===== src/rtl/ooo_pkg.sv =====
// rtl/ooo_pkg.sv - shared out-of-order core constants and index-width helper
package ooo_pkg;

  localparam int NUM_REG_DEF  = 4;
  localparam int DATA_WID_DEF = 8;
  localparam int TAG_LEN_DEF  = 4;
  localparam int TAG_NONE     = 0;

  function automatic int idx_width(input int n);
    return (n > 1) ? $clog2(n) : 1;
  endfunction

endpackage


===== src/rtl/tag_reg_entry.sv =====
// rtl/tag_reg_entry.sv - one register: data, busy bit and producer tag
module tag_reg_entry
  import ooo_pkg::*;
#(
  parameter int DATA_WID = DATA_WID_DEF,
  parameter int TAG_LEN  = TAG_LEN_DEF
) (
  input  logic                clk,
  input  logic                rst,
  input  logic                flush,
  input  logic                ren,
  input  logic [TAG_LEN-1:0]  ren_tag,
  input  logic                cdb_hit,
  input  logic [DATA_WID-1:0] cdb_data,
  output logic [DATA_WID-1:0] data,
  output logic                busy,
  output logic [TAG_LEN-1:0]  tag
);

  logic [DATA_WID-1:0] data_q, data_d;
  logic                busy_q, busy_d;
  logic [TAG_LEN-1:0]  tag_q, tag_d;

  // Applied in order so a same-cycle rename overrides both flush and writeback.
  always_comb begin
    data_d = data_q;
    busy_d = busy_q;
    tag_d  = tag_q;
    if (flush) begin
      busy_d = 1'b0;
      tag_d  = '0;
    end
    if (cdb_hit) begin
      data_d = cdb_data;
      busy_d = 1'b0;
    end
    if (ren) begin
      busy_d = 1'b1;
      tag_d  = ren_tag;
    end
  end

  always_ff @(posedge clk or posedge rst) begin
    if (rst) begin
      data_q <= '0;
      busy_q <= 1'b0;
      tag_q  <= '0;
    end else begin
      data_q <= data_d;
      busy_q <= busy_d;
      tag_q  <= tag_d;
    end
  end

  assign data = data_q;
  assign busy = busy_q;
  assign tag  = tag_q;

endmodule


===== src/rtl/tag_reg_file.sv =====
// rtl/tag_reg_file.sv - register file with rename tag table, CDB writeback and bypass reads
module tag_reg_file
  import ooo_pkg::*;
#(
  parameter int NUM_REG     = NUM_REG_DEF,
  parameter int DATA_WID    = DATA_WID_DEF,
  parameter int TAG_LEN     = TAG_LEN_DEF,
  parameter int ISSUE_WIDTH = 2,
  parameter int NUM_CDB     = 3,
  parameter int NUM_RD      = 4,
  localparam int IDX_W      = idx_width(NUM_REG)
) (
  input  logic                        clk,
  input  logic                        rst,
  input  logic [ISSUE_WIDTH-1:0]      iss_val,
  input  logic [ISSUE_WIDTH*IDX_W-1:0] iss_dest,
  input  logic [ISSUE_WIDTH*TAG_LEN-1:0] iss_tag,
  input  logic [NUM_CDB-1:0]          cdb_val,
  input  logic [NUM_CDB*TAG_LEN-1:0]  cdb_tag,
  input  logic [NUM_CDB*DATA_WID-1:0] cdb_data,
  input  logic                        flush,
  input  logic [NUM_RD*IDX_W-1:0]     rd_idx,
  output logic [NUM_RD-1:0]           rd_busy,
  output logic [NUM_RD*TAG_LEN-1:0]   rd_tag,
  output logic [NUM_RD*DATA_WID-1:0]  rd_data,
  output logic [NUM_REG-1:0]          busy_vec,
  output logic                        err
);

  logic [IDX_W-1:0]    dest_a   [ISSUE_WIDTH];
  logic [TAG_LEN-1:0]  itag_a   [ISSUE_WIDTH];
  logic [TAG_LEN-1:0]  ctag_a   [NUM_CDB];
  logic [DATA_WID-1:0] cdata_a  [NUM_CDB];
  logic [IDX_W-1:0]    rd_idx_a [NUM_RD];

  for (genvar s = 0; s < ISSUE_WIDTH; s++) begin : g_iss
    assign dest_a[s] = iss_dest[s*IDX_W +: IDX_W];
    assign itag_a[s] = iss_tag[s*TAG_LEN +: TAG_LEN];
  end
  for (genvar k = 0; k < NUM_CDB; k++) begin : g_cdb
    assign ctag_a[k]  = cdb_tag[k*TAG_LEN +: TAG_LEN];
    assign cdata_a[k] = cdb_data[k*DATA_WID +: DATA_WID];
  end
  for (genvar p = 0; p < NUM_RD; p++) begin : g_rd
    assign rd_idx_a[p] = rd_idx[p*IDX_W +: IDX_W];
  end

  logic [ISSUE_WIDTH-1:0] slot_ok;
  logic                   slot_bad, iss_dup, cdb_dup;

  // Duplicate issue tags would leave two registers waiting on one producer, so both slots drop.
  always_comb begin
    slot_ok  = '0;
    slot_bad = 1'b0;
    iss_dup  = 1'b0;
    cdb_dup  = 1'b0;
    for (int s = 0; s < ISSUE_WIDTH; s++) begin
      slot_ok[s] = iss_val[s] && (itag_a[s] != TAG_LEN'(TAG_NONE)) &&
                   (int'(dest_a[s]) < NUM_REG);
      if (iss_val[s] && !slot_ok[s]) slot_bad = 1'b1;
    end
    for (int s = 0; s < ISSUE_WIDTH; s++) begin
      for (int t = s + 1; t < ISSUE_WIDTH; t++) begin
        if (iss_val[s] && iss_val[t] && (itag_a[s] == itag_a[t])) begin
          iss_dup    = 1'b1;
          slot_ok[s] = 1'b0;
          slot_ok[t] = 1'b0;
        end
      end
    end
    for (int j = 0; j < NUM_CDB; j++) begin
      for (int k = j + 1; k < NUM_CDB; k++) begin
        if (cdb_val[j] && cdb_val[k] && (ctag_a[j] != TAG_LEN'(TAG_NONE)) &&
            (ctag_a[j] == ctag_a[k])) cdb_dup = 1'b1;
      end
    end
  end

  logic [NUM_REG-1:0]  ren_r, hit_r, busy_r;
  logic [TAG_LEN-1:0]  ren_tag_r  [NUM_REG];
  logic [TAG_LEN-1:0]  tag_r      [NUM_REG];
  logic [DATA_WID-1:0] hit_data_r [NUM_REG];
  logic [DATA_WID-1:0] data_r     [NUM_REG];

  // Ascending slot scan lets the later slot win; descending CDB scan lets the lowest bus win.
  always_comb begin
    ren_r = '0;
    hit_r = '0;
    for (int r = 0; r < NUM_REG; r++) begin
      ren_tag_r[r]  = '0;
      hit_data_r[r] = '0;
      for (int s = 0; s < ISSUE_WIDTH; s++) begin
        if (slot_ok[s] && (dest_a[s] == IDX_W'(r))) begin
          ren_r[r]     = 1'b1;
          ren_tag_r[r] = itag_a[s];
        end
      end
      for (int k = NUM_CDB - 1; k >= 0; k--) begin
        if (busy_r[r] && cdb_val[k] && (ctag_a[k] != TAG_LEN'(TAG_NONE)) &&
            (ctag_a[k] == tag_r[r])) begin
          hit_r[r]      = 1'b1;
          hit_data_r[r] = cdata_a[k];
        end
      end
    end
  end

  for (genvar r = 0; r < NUM_REG; r++) begin : g_entry
    tag_reg_entry #(
      .DATA_WID (DATA_WID),
      .TAG_LEN  (TAG_LEN)
    ) u_entry (
      .clk      (clk),
      .rst      (rst),
      .flush    (flush),
      .ren      (ren_r[r]),
      .ren_tag  (ren_tag_r[r]),
      .cdb_hit  (hit_r[r]),
      .cdb_data (hit_data_r[r]),
      .data     (data_r[r]),
      .busy     (busy_r[r]),
      .tag      (tag_r[r])
    );
  end

  always_comb begin
    rd_busy = '0;
    rd_tag  = '0;
    rd_data = '0;
    for (int p = 0; p < NUM_RD; p++) begin
      if (int'(rd_idx_a[p]) < NUM_REG) begin
        if (hit_r[rd_idx_a[p]]) begin
          rd_data[p*DATA_WID +: DATA_WID] = hit_data_r[rd_idx_a[p]];
        end else begin
          rd_busy[p]                      = busy_r[rd_idx_a[p]];
          rd_tag[p*TAG_LEN +: TAG_LEN]    = busy_r[rd_idx_a[p]] ? tag_r[rd_idx_a[p]] : '0;
          rd_data[p*DATA_WID +: DATA_WID] = data_r[rd_idx_a[p]];
        end
      end
    end
  end

  logic err_q, err_d;

  always_comb begin
    err_d = slot_bad | iss_dup | cdb_dup;
  end

  always_ff @(posedge clk or posedge rst) begin
    if (rst) err_q <= 1'b0;
    else     err_q <= err_d;
  end

  assign busy_vec = busy_r;
  assign err      = err_q;

endmodule


===== config.mk =====
export PLATFORM = asap7
export DESIGN_NAME = tag_reg_file
export DESIGN_NICKNAME = d
export VERILOG_FILES = /design/src/rtl/ooo_pkg.sv /design/src/rtl/tag_reg_entry.sv /design/src/rtl/tag_reg_file.sv
export SDC_FILE = /design/constraint.sdc
export NUM_CORES = 1
export LEC_CHECK = 0
export BUFFER_PORTS_ARGS = -buffer_cell BUFx4_ASAP7_75t_R
export CORE_MARGIN = 0.5
export CORE_UTILIZATION = 45
export CORNER = TC
export DETAILED_ROUTE_END_ITERATION = 10
export GPL_TIMING_DRIVEN = 0
export PLACE_DENSITY_LB_ADDON = 0.3
export SLEW_MARGIN = 0
export SYNTH_ARGS = -nofsm -noshare
export SYNTH_HDL_FRONTEND = slang
export SYNTH_SLANG_ARGS = --single-unit
export TNS_END_PERCENT = 100

===== constraint.sdc =====
# times in ps, capacitances in fF
create_clock -name clk -period 1150 [get_ports clk]
set_clock_uncertainty 15 [all_clocks]
set_input_delay 230 -clock clk [delete_from_list [all_inputs] [get_ports clk]]
set_output_delay 230 -clock clk [all_outputs]
set_load 1 [all_outputs]

; After elaboration in Yosys (flattened, before gate mapping)
; Index checks and enable logic that the tools add are counted.
[word_totals]
regBits = 53
input_bits = 64
output_inout_bits = 57
wordCells = 254
[classes]
magnitude_cmp = 8
eq_ne = 22
n_mux = 129
bitwise_logic = 6
reduce_logical = 76
[op_table]
columns = operator, n
row1 = $mux 8, 32
row2 = $bmux 8 s2, 8
row3 = $mux 4, 29
row4 = $eq 4x4->1, 16
row5 = $logic_and 1x1->1, 59
row6 = $mux 1, 47
row7 = $bmux 4 s2, 4
row8 = $reduce_bool 4->1, 5
row9 = $bmux 1 s2, 8
row10 = $ge 3x3->1 const B, 4
row11 = $lt 2x3->1 const B, 4
row12 = $not 2->3, 4
row13 = $reduce_bool 3->1, 4
row14 = $eq 2x2->1 const B, 4
row15 = $reduce_bool 2->1, 4
row16 = $eq 2x1->1 const B, 2
row17 = $logic_not 2->1, 2
row18 = $logic_not 1->1, 2
row19 = $mux 2, 1
row20 = $or 1x1->1, 2

; Depth between registers and ports, before layout
[logic_depth]
depth_word = 10
ltp_mapped = 11

; By module
; From an unflattened synthesis, not the netlist that was laid out.
[hier_totals]
hier_cells = 1103
area_unflattened_um2 = 122.487
[modules_own_cells]
columns = mod, n_inst, cells_each, area_per_inst_um2, seq_area_each_um2
row1 = tag_reg_file, 1, 843, 85.920, 0.379
row2 = tag_reg_entry, 4, 65, 9.142, 4.928

; Worst setup path after synthesis
; Ideal clock, no wire load.
[synth_path]
path_type = input -> output
start = input cdb_tag[10]
end = output rd_tag[0]
t_arrival_ps = 499.6
required_ps = 905.0
path_slack_ps = 405.4
cell_stages = 11
path_cell_list = BUFx3 -> OR4x1 -> AND4x1 -> BUFx6f -> NAND2x2 -> AND3x4 -> BUFx12f -> AO21x2 -> OA222x2 -> BUFx6f -> OA21x2
[synth_via]
elab_chain_cells = 9
elab_cells_between_ends = 28
classes_between = eq/ne (4) / mux (15) / reduce/logical (9)
[synth_lines]
columns = item, line
row1 = from (decl), tag_reg_file.sv:19  ; input logic [NUM_CDB*TAG_LEN-1:0] cdb_tag,
row2 = $reduce_bool 4->1, tag_reg_file.sv:99  ; if (busy_r[r] && cdb_val[k] && (ctag_a[k] != TAG_LEN'(TAG_NONE)) &&
row3 = $logic_and 1x1->1 (2 in a row), tag_reg_file.sv:99
row4 = $mux 1 (3 in a row), tag_reg_file.sv:99
row5 = $bmux 1 s2 *, tag_reg_file.sv:132  ; if (hit_r[rd_idx_a[p]]) begin
row6 = $mux 1 (implied by the code) *, tag_reg_file.sv:132
row7 = $mux 4 *, tag_reg_file.sv:132
row8 = to (decl), tag_reg_file.sv:24  ; output logic [NUM_RD*TAG_LEN-1:0] rd_tag,
; Every way passes the cells marked *; elsewhere a longest branch is shown, timed or not. The select of a mux whose other input is x is not followed.

; Worst setup path after layout
[layout_path]
start = input cdb_tag[0]
end = output rd_tag[3]
[layout_via]
elab_chain_cells = 7
elab_cells_between_ends = 20
classes_between = eq/ne (4) / mux (7) / reduce/logical (9)
[layout_lines]
columns = item, line
row1 = $reduce_bool 4->1, tag_reg_file.sv:99
row2 = $logic_and 1x1->1 (2 in a row), tag_reg_file.sv:99
row3 = $mux 1, tag_reg_file.sv:99
row4 = $bmux 1 s2 *, tag_reg_file.sv:132
row5 = $mux 1 (implied by the code) *, tag_reg_file.sv:132
row6 = $mux 4 *, tag_reg_file.sv:132
; Marked as above.

==> reports/qor.yml <==
critical_path:
  path_delay_family: "simple AND/OR/NAND/NOR gates"
  startpoint_type: "input pin"
  reg2reg_slack_ps: 778
  max_stage_delay_ps: 49
  worstPathCellList: "BUFx3 -> OR4x1 -> AND4x2 -> NAND2x2 -> AND3x4 -> BUFx12f -> AO21x2 -> OA222x2 -> BUFx6f -> OA21x2 -> BUFx4"
  critPathArrivalTime_ps: 555
  cp.required_ps: 905
  cp.buffers_inverters: 4
  critPathCaptureType: "output pin"
  cpMaxStageDelayCell: "OR4x1"
  worstSetupPathDepth: 11
  critical_path_class: "in -> out"
  rr_endpoint: "g_entry[2].u_entry.busy$_DFFE_PP0P_"
  crit_path_max_fanout: 10
  r2r_start: "g_entry[2].u_entry.tag[0]$_DFFE_PP0P_"
  reg2reg_depth: 8
place:
  dpl.cell_count: 1261
  portBuffers: 100
  dpl_cell_area_um2: 131
  gp_congestion: 0.661
  dp_slack_ps: 354
  dpl.hpwl_mm: 2.76
run_status:
  status: "finished clean"
route:
  wl_per_cell_um: 2.66
  drt_iter0_drc: 330
  antenna_left: 0
  drt-m2-wl_mm: 1.16
  wl_m3_mm: 1.75
  wl_mm: 3.38
  post-route-drc-count: 0
  wl_m4_um: 384
  vias_per_cell: 8.35
  first_pass_iters: 4
  vias: 10597
sta:
  max_freq_ghz: 1.25
  drv_slew: 0
  layout_min_cycle_time_ps: 800
  finalCritPeriodShare: 0.696
  tightest_slew_ps: 128
  setup_violations: 0
  hold_violations: 0
  fin_setup_tns_ps: 0
  max-slew-margin-rel: 0.601
  whs_ps: 39.6
  fin_ws_ps: 350
  rsz0062_at_grt: "no"
yosys:
  synthArstFlopShare: 1.00
  synth_cell_types: 39
  synth.cell_area_um2: 115
  syn_area_per_cell_um2: 0.116
  yosysSeqAreaShare: 0.175
  yosysTopAreaCell: "DFFASRHQNx1"
  yosysMostFrequentCell: "AO21x1"
  ys.flop_type: "DFFASRHQNx1"
  synth.ff_latch_count: 53
  syn-instance-count: 990
  synth_top_area_frac: 0.175
  ys_warn_count: 1
  synth.area.top_cells: "DFFASRHQNx1 (17%), AO21x1 (8.4%), XOR2x2 (7.1%), AO22x1 (7.0%), NAND2x1 (5.9%)"
  synth_common_cells: "AO21x1 (110), INVx1 (81), NAND2x1 (78)"
min_path:
  holdPathStages: 1
  hold_path_class: "reg -> reg"
  holdPathEnd: "g_entry[0].u_entry.data[2]$_DFFE_PP0P_"
  hold_start: "g_entry[0].u_entry.data[2]$_DFFE_PP0P_"
global_route:
  grt_use_m4: 0.0202
  grt.m3_usage: 0.304
  grt_pass1_wl_mm: 5.01
  grt_max_degree: 31
  grt-busiest-layer: "M2"
  grt_overflow_total: 0
  grt_pass1_vias: 9026
  use_m2: 0.325
  track_usage: 0.140
power:
  p_leak_nw: 109
  ir_drop_v: 0.00147
  p_per_area_mw_per_mm2: 2610
  total_power_mw: 0.345
floorplan:
  io_pins: 121
  start_util: 0.453
  row_count: 59
  die_h_um: 17.0
  design.core.area_um2: 254
  die_w_um: 17.0
  dieArea_um2: 288
clock_tree:
  cts-buffers-inserted: 5
  cts_resized: 0
  path_clk_slew_ps: 34
  cts_sinks: 53
  root_buffer: "BUFx4"
  postCtsSetupBuffers: 0
  insertion_delay_ps: 63
  cts_tree: "built"
  cts_max_level: 2
  clock_path_buffers: 2
  cts_hold_buf: 0
final_layout:
  instances_no_fill: 1269
  final_area_um2: 132
  antenna_cells: 0
  utilization: 0.520
  fin_nets: 1214
  area_delta_synth_final_pct: 14.9
  drive_gt1_frac: 0.388
run:
  max-cap-violations: 0
cell type report:
cell class	count	area [um2]
fillers	1491	122
plain buffers	100	8.51
inverters	82	3.62
clock buffers	5	0.510
repair buffers	101	10.5
flip-flops and latches	53	20.1
well taps	118	3.44
tie cells	53	2.32
multi-input cells	754	82.7
clock inverters	3	0.321
power breakdown:
part	total [mW]	leakage, nW	switching (mW)	internal (mW)
registers	0.0855	9.01	0.00950	0.0760
logic	0.229	99.4	0.111	0.118
clock network	0.0307	1.01	0.0210	0.00968
routing by layer:
| metal | vias to the layer above | share of wire |
|---|---|---|
| M5 | 0 | 0.027 |
| M7 | - | 0 |
| M4 | 129 | 0.11 |
| M3 | 909 | 0.52 |
| M2 | 5723 | 0.34 |
| M6 | 0 | 0 |
| M1 | 3836 | - |
state kept, by name, indices dropped and copies added (netlist names):
name	cells
g_entry.u_entry.data	32
g_entry.u_entry.tag	16
g_entry.u_entry.busy	4
err	1
layout by cell type (no fill, tap or decap), types with 3 or more instances in the layout:
master,instances
AO21x1,110
BUFx4,105
INVx1,80
NAND2x1,78
BUFx2,74
AND3x1,71
AO22x1,61
NOR2x1,58
DFFASRHQNx1,53
TIEHIx1,53
OA211x2,52
XOR2x2,51
OR3x1,37
OA22x2,31
AND4x1,28
AND2x2,27
OA21x2,24
OAI21x1,24
AO32x1,20
AOI21x1,16
BUFx3,12
AO211x2,12
XNOR2x2,12
BUFx6f,10
OR2x2,8
OR4x1,6
OAI22x1,5
AO222x2,4
NAND2x2,4
OA222x2,4
BUFx4f,3
AND4x2,3
cell families after synthesis:
family | Yosys count | synth area share
xor gates and xnor gates | 63 | 0.0879
AOI/OAI and AO/OA | 368 | 0.377
and+or+nand+nor | 323 | 0.255
other | 1 | 0.000381
buffers and inverters | 182 | 0.105
DFF | 53 | 0.175
worst max path at each step:
stage | startpoint | end | slack (ps)
after floorplan | cdb_tag[10] | rd_tag[0] | 405
after global placement | cdb_tag[0] | rd_tag[3] | 355
after detailed placement | cdb_tag[6] | rd_data[16] | 354
after CTS | cdb_tag[6] | rd_data[16] | 353
after global routing | cdb_tag[0] | rd_tag[4] | 342
final | cdb_tag[0] | rd_tag[3] | 350
Note: power is estimated with default switching activity, not from simulation.
